[config.mk]
export PLATFORM = asap7
export DESIGN_NAME = stage4_mem
export DESIGN_NICKNAME = d
export VERILOG_FILES = /design/src/rtl/stage4_mem.sv
export SDC_FILE = /design/constraint.sdc
export NUM_CORES = 1
export LEC_CHECK = 0
export ABC_AREA = 1
export BUFFER_PORTS_ARGS = -buffer_cell BUFx2_ASAP7_75t_R
export CAP_MARGIN = 5
export CORE_ASPECT_RATIO = 1.1
export CORE_MARGIN = 1
export CORE_UTILIZATION = 50
export CORNER = BC
export DETAILED_ROUTE_END_ITERATION = 7
export PLACE_DENSITY = 0.85
export SLEW_MARGIN = 5
export SYNTH_ARGS = -nofsm -noshare
export SYNTH_HDL_FRONTEND = slang
export SYNTH_SLANG_ARGS = --single-unit
export TNS_END_PERCENT = 1
[constraint.sdc]
# times in ps, capacitances in fF
create_clock -name clk -period 570 [get_ports clk]
set_input_delay 28.5 -clock clk [delete_from_list [all_inputs] [get_ports clk]]
set_output_delay 28.5 -clock clk [all_outputs]
set_load 0.5 [all_outputs]
[src/rtl/stage4_mem.sv]
// MEM stage of the RV64 pipeline: EX/MEM register, branch resolution, data-memory req/ack
// handshake with upstream stall, and the MEM/WB register. Optional ack watchdog: MEM_TIMEOUT_EN.
module stage4_mem #(
  parameter int N              = 64,
  parameter int CNT_W          = 32,
  parameter int TIMEOUT_CYCLES = 255
) (
  input  logic             clk,
  input  logic             rst_n,
  input  logic             ex_valid,
  input  logic             ex_flush,
  input  logic [N-1:0]     ex_sum,
  input  logic             ex_zero,
  input  logic [N-1:0]     ex_alu_result,
  input  logic [N-1:0]     ex_read_data2,
  input  logic [4:0]       ex_write_register,
  input  logic             ex_MemToReg,
  input  logic             ex_RegWrite,
  input  logic             ex_MemRead,
  input  logic             ex_MemWrite,
  input  logic             ex_Branch,
  output logic             stall,
  output logic             pc_src,
  output logic [N-1:0]     branch_target,
  output logic             mem_req,
  output logic             mem_we,
  output logic [N-1:0]     mem_addr,
  output logic [N-1:0]     mem_wdata,
  input  logic             mem_ack,
  input  logic [N-1:0]     mem_rdata,
  output logic             wb_valid,
  output logic [N-1:0]     wb_read_data,
  output logic [N-1:0]     wb_alu_result,
  output logic [4:0]       wb_write_register,
  output logic             wb_MemToReg,
  output logic             wb_RegWrite,
  output logic [CNT_W-1:0] stall_cycles,
  output logic             mem_error
);

  typedef enum logic {IDLE = 1'b0, WAIT = 1'b1} state_t;

  state_t state_q;

  logic         exm_valid_q;
  logic [N-1:0] exm_sum_q;
  logic         exm_zero_q;
  logic [N-1:0] exm_alu_result_q;
  logic [N-1:0] exm_read_data2_q;
  logic [4:0]   exm_write_register_q;
  logic         exm_MemToReg_q;
  logic         exm_RegWrite_q;
  logic         exm_MemRead_q;
  logic         exm_MemWrite_q;
  logic         exm_Branch_q;

  logic         wb_valid_q;
  logic [N-1:0] wb_read_data_q;
  logic [N-1:0] wb_alu_result_q;
  logic [4:0]   wb_write_register_q;
  logic         wb_MemToReg_q;
  logic         wb_RegWrite_q;
  logic [CNT_W-1:0] stall_cycles_q;

  logic         timeout;
  logic         is_load;
  logic [N-1:0] wb_read_data_d;

  assign mem_req   = exm_valid_q & (exm_MemRead_q | exm_MemWrite_q);
  assign mem_we    = exm_MemWrite_q;
  assign mem_addr  = exm_alu_result_q;
  assign mem_wdata = exm_read_data2_q;

  // An aborted access behaves like an ack, so it also releases the stall.
  assign stall = mem_req & ~(mem_ack | timeout);

  assign pc_src        = exm_valid_q & exm_Branch_q & exm_zero_q;
  assign branch_target = exm_sum_q;

  // A simultaneous read+write is a store and returns no load data.
  assign is_load        = exm_valid_q & exm_MemRead_q & ~exm_MemWrite_q;
  assign wb_read_data_d = (is_load & ~timeout) ? mem_rdata : '0;

`ifdef MEM_TIMEOUT_EN
  logic [7:0] to_cnt_q;
  logic       mem_error_q;

  assign timeout   = (state_q == WAIT) && (to_cnt_q == 8'(TIMEOUT_CYCLES - 1));
  assign mem_error = mem_error_q;

  always_ff @(posedge clk or negedge rst_n) begin
    if (!rst_n) begin
      to_cnt_q    <= '0;
      mem_error_q <= 1'b0;
    end else begin
      if (state_q == WAIT && !mem_ack && !timeout) to_cnt_q <= to_cnt_q + 8'd1;
      else                                         to_cnt_q <= '0;
      if (timeout) mem_error_q <= 1'b1;
    end
  end
`else
  logic unused_timeout_param;
  assign unused_timeout_param = ^TIMEOUT_CYCLES;
  assign timeout              = 1'b0;
  assign mem_error            = 1'b0;
`endif

  always_ff @(posedge clk or negedge rst_n) begin
    if (!rst_n) begin
      state_q <= IDLE;
    end else begin
      case (state_q)
        IDLE:    if (mem_req && !mem_ack) state_q <= WAIT;
        WAIT:    if (mem_ack || timeout)  state_q <= IDLE;
        default: state_q <= IDLE;
      endcase
    end
  end

  always_ff @(posedge clk or negedge rst_n) begin
    if (!rst_n) begin
      exm_valid_q          <= 1'b0;
      exm_sum_q            <= '0;
      exm_zero_q           <= 1'b0;
      exm_alu_result_q     <= '0;
      exm_read_data2_q     <= '0;
      exm_write_register_q <= '0;
      exm_MemToReg_q       <= 1'b0;
      exm_RegWrite_q       <= 1'b0;
      exm_MemRead_q        <= 1'b0;
      exm_MemWrite_q       <= 1'b0;
      exm_Branch_q         <= 1'b0;
    end else if (!stall) begin
      if (ex_valid && !ex_flush) begin
        exm_valid_q          <= 1'b1;
        exm_sum_q            <= ex_sum;
        exm_zero_q           <= ex_zero;
        exm_alu_result_q     <= ex_alu_result;
        exm_read_data2_q     <= ex_read_data2;
        exm_write_register_q <= ex_write_register;
        exm_MemToReg_q       <= ex_MemToReg;
        exm_RegWrite_q       <= ex_RegWrite;
        exm_MemRead_q        <= ex_MemRead;
        exm_MemWrite_q       <= ex_MemWrite;
        exm_Branch_q         <= ex_Branch;
      end else begin
        exm_valid_q          <= 1'b0;
        exm_sum_q            <= '0;
        exm_zero_q           <= 1'b0;
        exm_alu_result_q     <= '0;
        exm_read_data2_q     <= '0;
        exm_write_register_q <= '0;
        exm_MemToReg_q       <= 1'b0;
        exm_RegWrite_q       <= 1'b0;
        exm_MemRead_q        <= 1'b0;
        exm_MemWrite_q       <= 1'b0;
        exm_Branch_q         <= 1'b0;
      end
    end
  end

  // While stalled only the control bits become a bubble; data fields keep their last value.
  always_ff @(posedge clk or negedge rst_n) begin
    if (!rst_n) begin
      wb_valid_q          <= 1'b0;
      wb_read_data_q      <= '0;
      wb_alu_result_q     <= '0;
      wb_write_register_q <= '0;
      wb_MemToReg_q       <= 1'b0;
      wb_RegWrite_q       <= 1'b0;
    end else if (stall) begin
      wb_valid_q    <= 1'b0;
      wb_MemToReg_q <= 1'b0;
      wb_RegWrite_q <= 1'b0;
    end else begin
      wb_valid_q          <= exm_valid_q;
      wb_read_data_q      <= wb_read_data_d;
      wb_alu_result_q     <= exm_alu_result_q;
      wb_write_register_q <= exm_write_register_q;
      wb_MemToReg_q       <= exm_MemToReg_q;
      wb_RegWrite_q       <= exm_RegWrite_q & exm_valid_q;
    end
  end

  always_ff @(posedge clk or negedge rst_n) begin
    if (!rst_n) stall_cycles_q <= '0;
    else        stall_cycles_q <= stall_cycles_q + {{(CNT_W-1){1'b0}}, stall};
  end

  assign wb_valid          = wb_valid_q;
  assign wb_read_data      = wb_read_data_q;
  assign wb_alu_result     = wb_alu_result_q;
  assign wb_write_register = wb_write_register_q;
  assign wb_MemToReg       = wb_MemToReg_q;
  assign wb_RegWrite       = wb_RegWrite_q;
  assign stall_cycles      = stall_cycles_q;

endmodule
==> results of run 1 <==
==> layout make-up <==
cell class | count | area, um^2
inverter | 385 | 16.9
fill | 1364 | 99.4
clock inverter | 5 | 0.671
timing repair buffer | 1391 | 102
multi-input combinational | 612 | 62.7
tie | 373 | 16.3
tap | 164 | 4.78
clock buffer | 26 | 6.95
sequential | 372 | 141
==> metal layers <==
layer / part of all wire / vias up
M1: - / 7767
M2: 0.24 / 12000
M3: 0.50 / 3419
M4: 0.19 / 512
M5: 0.061 / 8
M6: 0.00035 / 0
M7: 0 / -
==> how the worst max path moves through the flow <==
stage | depth (start not counted) | slack, ps | from | end
finish | 4 | 189 | mem_we$_DFFE_PN0N_ | stall
global route | 4 | 185 | mem_we$_DFFE_PN0N_ | stall
CTS | 4 | 205 | mem_we$_DFFE_PN0N_ | stall
detailed placement | 5 | 247 | mem_we$_DFFE_PN0N_ | mem_addr[14]$_DFFE_PN0N_
global placement | 5 | 256 | mem_we$_DFFE_PN0N_ | mem_addr[19]$_DFFE_PN0N_
floorplan | 6 | 378 | mem_we$_DFFE_PN0N_ | stall_cycles[11]$_DFF_PN0_
==> worst max-delay path, delay by kind of cell, from the launching register on <==
kind,cells,cell delay (ps)
AOI/OAI and AO/OA,1,31
and+or+nand+nor,1,62
buffers and inverters,2,111
DFF,1,49
==> registers in the layout, summed over array words and instances, names as in the netlist, 5 cells and up <==
| name | count |
|---|---|
| branch_target | 64 |
| mem_addr | 64 |
| mem_wdata | 64 |
| wb_alu_result | 64 |
| wb_read_data | 64 |
| stall_cycles | 32 |
| exm_write_register_q | 5 |
| wb_write_register | 5 |
==> cells in the mapped netlist, types with 2 or more instances <==
master / n / share of area
XOR2x2: 21 / 0.015
OR3x1: 2 / 0.00076
AOI21x1: 8 / 0.0041
BUFx3: 18 / 0.0069
BUFx2: 70 / 0.022
INVx1: 383 / 0.073
NOR2x2: 5 / 0.0032
BUFx4f: 7 / 0.0036
AND2x2: 17 / 0.0065
AO32x1: 203 / 0.10
AND3x1: 73 / 0.028
NOR2x1: 112 / 0.043
NAND2x1: 21 / 0.0080
AO21x1: 134 / 0.051
DFFASRHQNx1: 372 / 0.61
NAND3x1: 7 / 0.0049
BUFx6f: 9 / 0.0057
OA21x2: 3 / 0.0013
==> cell families after synthesis <==
family	share of synthesized area
AND/OR/NAND/NOR	0.0982
buffers and inverters	0.112
other	0.000381
XOR/XNOR	0.0147
AO/OA/AOI/OAI	0.160
flip-flops	0.615
==> cells in the final DEF, fill, tap and decap left out, types with 2 or more instances in the layout <==
cell type	Yosys	layout
BUFx2	70	1378
INVx1	383	382
DFFASRHQNx1	372	372
TIEHIx1	1	372
AO32x1	203	203
AO21x1	134	134
NOR2x1	112	112
AND3x1	73	73
NAND2x1	21	21
XOR2x2	21	21
AND2x2	17	16
BUFx16f	0	16
BUFx3	18	9
AOI21x1	8	8
NAND3x1	7	7
BUFx8	0	7
NOR2x2	5	5
INVx3	0	4
BUFx6f	9	4
OA21x2	3	3
BUFx12	0	3
OR3x1	2	2
==> timing repair <==
action | 4_1_cts | 5_1_grt
hold endpoints to repair | 350 | 156
hold buffers | 519 | 224
setup buffers | 0 | 0
==> power by group through the flow <==
stage | clock network [mW] | logic (mW) | registers (mW)
2_1_floorplan | 0 | 0.131 | 0.702
3_3_place_gp | 0 | 0.245 | 0.705
3_5_place_dp | 0 | 0.248 | 0.705
4_1_cts | 0.684 | 0.322 | 0.691
5_1_grt | 0.713 | 0.387 | 0.693
6_report | 0.692 | 0.375 | 0.692
==> stage by stage <==
step | power, mW | instance area, um^2 | instances | util | worst slack [ps]
after floorplan | 0.833 | 246 | 1846 | - | 378
after global placement | 0.950 | 290 | 2554 | 0.642 | 256
after detailed placement | 0.953 | 290 | 2554 | 0.642 | 247
after CTS | 1.70 | 335 | 3104 | 0.743 | 205
after global routing | 1.79 | 351 | 3328 | 0.779 | 185
final | 1.76 | 351 | 3328 | 0.779 | 189
==> results_dict.tcl, run 1 <==
set metrics [dict create \
    grt_pass1_wl_um 11200 \
    clk_path_buf_depth 3 \
    grt_use_total 0.161 \
    p_sw_uw 554 \
    setup_viol 0 \
    reg2reg_from "mem_we$_DFFE_PN0N_" \
    core-area_um2 451 \
    final_max_slew_viol_count 0 \
    slowest_stage "INVx2" \
    status "completed" \
    clk_pin_slew_ps 21 \
    r2r_slack_ps 207 \
    skew_ps 6.96 \
    grtUsagem3 0.334 \
    io_pins 637 \
    criticalPathCategory "flop to primary output" \
    overflow 0 \
    viasPerCell 7.13 \
    drt-m2-wl_um 2090 \
    ir_drop_v 0.00370 \
    synth_area_um2 229 \
    clock_latency_ps 68 \
    nets 3426 \
    worstPathMaxFanout 42 \
    synth_cells 1475 \
    synth.distinct_cells 28 \
    avgSynthCellArea_um2 0.156 \
    cts.sink_count 372 \
    yosys_warnings 1 \
    end_kind "primary output" \
    route.detailed.drc 0 \
    syn_to_final_growth_pct 53.1 \
    firstDrtPassIters 4 \
    final.setup.tns_ps 0 \
    ys_async_sr_fraction 1.00 \
    p_comb_frac 0.213 \
    hold_depth 5 \
    worstPathArrival_ps 352 \
    min_from "ex_sum[18]" \
    hold_ws_ps 4.01 \
    grt_use_m2 0.326 \
    dp_hpwl_um 4590 \
    yosys_most_used_dff "DFFASRHQNx1" \
    ys_seq_elements 372 \
    p_per_area_nw_per_um2 5010 \
    antenna_cells 0 \
    die_h_um 24.5 \
    wl_m4_um 1660 \
    required_ps 542 \
    use_m4 0.0739 \
    antenna_left 0 \
    grt_busiest_layer "M3" \
    cts_buffers 19 \
    relSlewSlack 0.0170 \
    cts_tree "done" \
    routed_wl_um 8580 \
    num_rows 82 \
    clkPwrFrac 0.393 \
    tightest_slew_ps 315 \
    hold_viol 0 \
    gp_congestion 0.604 \
    fmax_mhz 2630 \
    num_vias 23700 \
    p_leak_nw 164 \
    drive_above_1_share 0.466 \
    path_cells "AOI21x1 > NAND2x2 > INVx2 > BUFx2" \
    final.min_clock_period_ps 381 \
    dieArea_um2 549 \
    seqPwrFrac 0.393 \
    die_x_um 22.4 \
    rsz0062_at_grt "false" \
    cts_root_buf "BUFx8" \
    holdPathEnd "branch_target[18]$_DFFE_PN0N_" \
    maxCapViolations 0 \
    drt-wirelength-per-cell_um 2.58 \
    cp-start-kind "flop" \
    swShare 0.315 \
    cpPeakStageDelay_ps 77 \
    synth-seq-area-share 0.615 \
    start_util 0.509 \
    reg2reg_depth 5 \
    min_path_type "primary input to flop" \
    wl_m3_um 4300 \
    htreeDepth 1 \
    fin_crit_sh 0.668 \
    io_buffer_count 635 \
    drtIter0Drc 941 \
    reg2reg_to "branch_target[0]$_DFFE_PN0N_" \
    grt_max_degree 158 \
    ctsResizeCount 0 \
    first_global_vias 19800 \
    p_int_mw 1.21 \
]
(Power assumes the default switching activity.)
==> run 2, diff against run 1 <==
--- a/config.mk
+++ b/config.mk
@@ -10,10 +10,10 @@
 export CAP_MARGIN = 5
 export CORE_ASPECT_RATIO = 1.1
 export CORE_MARGIN = 1
-export CORE_UTILIZATION = 50
+export CORE_UTILIZATION = 47
 export CORNER = BC
 export DETAILED_ROUTE_END_ITERATION = 7
-export PLACE_DENSITY = 0.85
+export PLACE_DENSITY = 0.84
 export SLEW_MARGIN = 5
 export SYNTH_ARGS = -nofsm -noshare
 export SYNTH_HDL_FRONTEND = slang
==> constraint.sdc (replaced) <==
# times in ps, capacitances in fF
create_clock -name clk -period 337 [get_ports clk]
set_input_delay 16.85 -clock clk [delete_from_list [all_inputs] [get_ports clk]]
set_output_delay 16.85 -clock clk [all_outputs]
set_load 0.5 [all_outputs]
==> run 2 against run 1 <==
Net effect: register-to-register slack worse by 150 ps; final cell count rose by 9.1%; final area up 6.6%; critical path depth is 1 higher; clock skew down 0.98 ps; via count grew 9.3%; power is 77% higher; sequential share of layout area shrank 2.5 points; flip-flop and latch count is the same; critical path type is now flop to flop; critical endpoint is now mem_addr[5]$_DFFE_PN0N_; highest routed layer is now M7.
==> results_dict.tcl, run 2 (same netlist as run 1, synthesis figures left out) <==
set metrics [dict create \
    status "completed" \
    cts_buffers 20 \
    routed_wl_um 9700 \
    antenna_cells 0 \
    setup_viol 0 \
    fin_cells 3630 \
    dieArea_um2 581 \
    io_pins 637 \
    first_global_vias 20200 \
    dp_hpwl_um 4520 \
    core-area_um2 482 \
    num_vias 25900 \
    p_leak_nw 180 \
    relSlewSlack 0.256 \
    min_path_type "primary input to asynchronous set/reset pin" \
    cts_root_buf "BUFx8" \
    final_max_slew_viol_count 0 \
    start_util 0.476 \
    mostFrequentLayoutCells "1,667 x BUFx2, 382 x INVx1, 372 x DFFASRHQNx1, 372 x TIEHIx1, 203 x AO32x1" \
    clk_path_buf_depth 3 \
    final.min_clock_period_ps 283 \
    drt-wirelength-per-cell_um 2.67 \
    hold_viol 0 \
    cts.sink_count 372 \
    num-fill-cells 1423 \
    firstDrtPassIters 5 \
    gp_congestion 0.600 \
    route.detailed.drc 0 \
    tightest_slew_ps 238 \
    die_h_um 25.2 \
    fin_crit_sh 0.840 \
    p_sw_uw 971 \
    worstPathMaxFanout 115 \
    required_ps 399 \
    clock_latency_ps 71 \
    wl_m4_um 1960 \
    final.setup.tns_ps 0 \
    viasPerCell 7.14 \
    maxCapViolations 0 \
    p_per_area_nw_per_um2 8330 \
    wl_m3_um 4870 \
    fmax_mhz 3530 \
    ir_drop_v 0.00823 \
    antenna_left 0 \
    skew_ps 5.98 \
    seqPwrFrac 0.376 \
    clkPwrFrac 0.396 \
    p_int_mw 2.15 \
    num_rows 85 \
    final_common_cell "BUFx2" \
    die_x_um 23.1 \
    nets 3719 \
    swShare 0.311 \
    cts_setup_buffers 0 \
    grt_pass1_wl_um 11400 \
    drive_above_1_share 0.512 \
    dp.cells 2563 \
    overflow 0 \
    end_kind "flop" \
    drtIter0Drc 986 \
    grt_use_total 0.152 \
    cp-start-kind "flop" \
    drt-m2-wl_um 2160 \
    htreeDepth 1 \
    criticalPathCategory "flop to flop" \
    cts_tree "done" \
    io_buffer_count 635 \
    p_comb_frac 0.227 \
    holdBufCountCts 520 \
    rsz0062_at_grt "false" \
    worstPathArrival_ps 346 \
    syn_to_final_growth_pct 63.1 \
    clk_pin_slew_ps 15 \
    final_util 0.777 \
    grt_max_degree 205 \
]
[run 2: path summary, 6_finish.rpt]
kind	startpoint	to	slack, ps	cells after the start
setup reg to reg	mem_we$_DFFE_PN0N_	mem_addr[5]$_DFFE_PN0N_	54	5
setup / recovery	mem_we$_DFFE_PN0N_	mem_addr[5]$_DFFE_PN0N_	54	5
hold reg to reg	exm_RegWrite_q$_DFFE_PN0N_	wb_RegWrite$_DFF_PN0_	40	2
min in group clk	mem_rdata[10]	wb_read_data[10]$_DFFE_PN0N_	3	6
hold / removal	rst_n	mem_wdata[41]$_DFFE_PN0N_	1	5
max in group asynchronous	rst_n	mem_addr[51]$_DFFE_PN0N_	249	5
[run 2: final cells by class]
cell class                 instances  area (um^2)  share of cell area
clock buffer                      33         7.95              0.0212
clock inverter                     2        0.146            0.000389
inverter                         385         16.9              0.0452
multi-input combinational        612         62.7               0.168
sequential                       372          141               0.377
tap                              170         4.96              0.0132
tie                              373         16.3              0.0436
timing repair buffer            1683          124               0.332
[run 2: power groups by stage]
stage,Combinational [mW],Clock [mW],Sequential (mW)
floorplan,0.222,0,1.19
global placement,0.415,0,1.19
global route,0.727,1.27,1.17
finish,0.709,1.24,1.17
detailed placement,0.420,0,1.19
CTS,0.545,1.22,1.17
[run 2: through the flow]
step / cell area (um^2) / hold WS, ps / power (mW) / setup slack [ps]
2_1_floorplan: 246 / -0.0535 / 1.41 / 145
6_report: 374 / 1.27 / 3.12 / 53.8
3_3_place_gp: 290 / 23.4 / 1.61 / 99.6
3_5_place_dp: 290 / 21.6 / 1.61 / 94.4
5_1_grt: 374 / 0.633 / 3.17 / 54.2
4_1_cts: 336 / -41.5 / 2.93 / 51.1
[run 2: critical path, stage by stage (launching register included)]
cell and delay [ps]:
DFFASRHQNx1 49, AOI21x1 25, BUFx6f 38, BUFx16f 36
AO32x1 50, BUFx2 16
[run 2: routing by layer]
layer / global-route usage / part of all wire / vias to the layer above
M7: 0 / 0.0032 / -
M6: 0 / 0.00041 / 12
M5: 0.0519 / 0.069 / 14
M4: 0.0695 / 0.20 / 655
M3: 0.322 / 0.50 / 4016
M2: 0.306 / 0.22 / 12900
M1: - / - / 8356
==> run 3, diff against run 2 <==
==> constraint.sdc (replaced) <==
# times in ps, capacitances in fF
create_clock -name clk -period 240 [get_ports clk]
set_input_delay 12 -clock clk [delete_from_list [all_inputs] [get_ports clk]]
set_output_delay 12 -clock clk [all_outputs]
set_load 0.5 [all_outputs]
==> run 3 against run 2 <==
Net effect: the run now ends with negative setup slack unresolved; final area grew 1.0%; final cell count grew 1.4%; clock skew grew 0.96 ps; largest cell class unchanged; core utilization grew 0.81 points; maximum frequency grew 15%; first-iteration DRC count shrank 1.1%; global-route usage grew 0.29 points.
==> results_dict.tcl, run 3 (same netlist as run 1, synthesis figures left out) <==
set metrics [dict create \
    dp_hpwl_um 4720 \
    layout_setup_ws_ps -5.38 \
    grt_use_total 0.155 \
    drtIter0Drc 975 \
    die_h_um 25.2 \
    cp-start-kind "flop" \
    tightest_slew_ps 200 \
    io_buffer_count 635 \
    ir_drop_v 0.0100 \
    setup_viol 21 \
    cts.sink_count 372 \
    antenna_left 0 \
    overflow 0 \
    skew_ps 6.94 \
    min_from "ex_alu_result[51]" \
    start_util 0.476 \
    fmax_mhz 4080 \
    drt-wirelength-per-cell_um 2.78 \
    num_rows 85 \
    p_per_area_nw_per_um2 11300 \
    criticalPathCategory "flop to flop" \
    p_leak_nw 185 \
    reg2reg_from "exm_valid_q$_DFFE_PN0N_" \
    htreeDepth 1 \
    first_global_vias 20500 \
    io_pins 637 \
    r2r_slack_ps -5 \
    reg2reg_to "mem_addr[39]$_DFFE_PN0N_" \
    violations "negative setup slack" \
    grt_pass1_wl_um 11500 \
    reg2reg_depth 7 \
    required_ps 301 \
    use_m4 0.0704 \
    maxCapViolations 0 \
    worstPathMaxFanout 57 \
    antenna_cells 0 \
    relSlewSlack 0.375 \
    routed_wl_um 10200 \
    grtUsagem3 0.333 \
    grt_busiest_layer "M3" \
    dp.cells 2574 \
    worstPathArrival_ps 306 \
    cts_tree "done" \
    final_max_slew_viol_count 0 \
    drive_above_1_share 0.519 \
    worstSetupStartpoint "exm_valid_q$_DFFE_PN0N_" \
    grt_use_m2 0.304 \
    die_x_um 23.1 \
    gp_congestion 0.587 \
    status "complete, but fails checks" \
    firstDrtPassIters 4 \
    fin_cells 3681 \
    clk_pin_slew_ps 17 \
    core-area_um2 482 \
    min_path_type "primary input to flop" \
    final.min_clock_period_ps 245 \
    cts_root_buf "BUFx8" \
    num_vias 26500 \
    fin_crit_sh 1.02 \
    final_common_cell "BUFx2" \
    num-fill-cells 1423 \
    viasPerCell 7.21 \
    clk_path_buf_depth 3 \
    end_kind "flop" \
    p_total_mw 4.27 \
    rsz0062_at_grt "true" \
    cts_buffers 19 \
    nets 3774 \
    route.detailed.drc 0 \
    syn_to_final_growth_pct 64.8 \
    mostFrequentLayoutCells "1,701 x BUFx2, 382 x INVx1, 372 x DFFASRHQNx1, 372 x TIEHIx1, 203 x AO32x1" \
    dieArea_um2 581 \
    hold_viol 0 \
    endpoint "mem_addr[39]$_DFFE_PN0N_" \
    grt_max_degree 132 \
    clock_latency_ps 69 \
]
## run 3: repair_timing
item,4_1_cts,5_1_grt
pin swaps,1,2
cloned,0,2
hold buffers,523,544
resized for setup,4,11
setup buffers,3,5
endpoints found under the hold margin,418,268
endpoints found under the setup margin,2,91
## run 3: how the worst min path moves through the flow
| stage | to | slack (ps) | cells after the start |
|---|---|---|---|
| 2_1_floorplan | branch_target[0]$_DFFE_PN0N_ | -5 | 0 |
| 3_3_place_gp | mem_wdata[38]$_DFFE_PN0N_ | 17 | 1 |
| 3_5_place_dp | mem_wdata[38]$_DFFE_PN0N_ | 16 | 1 |
| 4_1_cts | mem_wdata[58]$_DFFE_PN0N_ | -45 | 2 |
| 5_1_grt | mem_wdata[31]$_DFFE_PN0N_ | -1 | 6 |
| 6_report | mem_addr[51]$_DFFE_PN0N_ | 1 | 6 |
## run 3: through the flow
step / setup TNS, ps / util / hold WS, ps / instance area, um^2 / worst slack, ps
3_3_place_gp: 0 / 0.605 / 16.8 / 292 / 30.3
2_1_floorplan: 0 / - / -4.90 / 246 / 47.7
4_1_cts: 0 / 0.700 / -45.4 / 337 / 0.100
6_report: -54.5 / 0.785 / 1.19 / 378 / -5.38
5_1_grt: -220 / 0.785 / -1.00 / 378 / -10.8
3_5_place_dp: 0 / 0.605 / 15.6 / 292 / 27.8
## run 3: worst max-delay path: stages, from the launching register on
cell,delay [ps]
DFFASRHQNx1,46
AOI21x1,15
BUFx3,16
NAND2x2,9
AND2x4,33
BUFx6f,36
AO32x1,35
BUFx2,15
## run 3: metal layers
layer,up-vias,wire length (um)
M1,8462,-
M2,13000,2200
M3,4380,5170
M4,686,2100
M5,4,747
M6,0,3
M7,-,0
## run 3: where the power goes
part           switching [mW]  total [mW]  internal [mW]
sequential             0.0674        1.65           1.58
clock                   0.826        1.61          0.784
combinational           0.485        1.02          0.530
total                    1.38        4.27           2.89
## run 3: layout make-up
class | instances | area, um^2 | area share
timing repair buffer | 1739 | 129 | 0.342
clock buffer | 25 | 6.62 | 0.0175
clock inverter | 5 | 0.423 | 0.00112
inverter | 385 | 17.0 | 0.0449
tie | 373 | 16.3 | 0.0431
sequential | 372 | 141 | 0.373
multi-input combinational | 612 | 62.7 | 0.166
tap | 170 | 4.96 | 0.0131
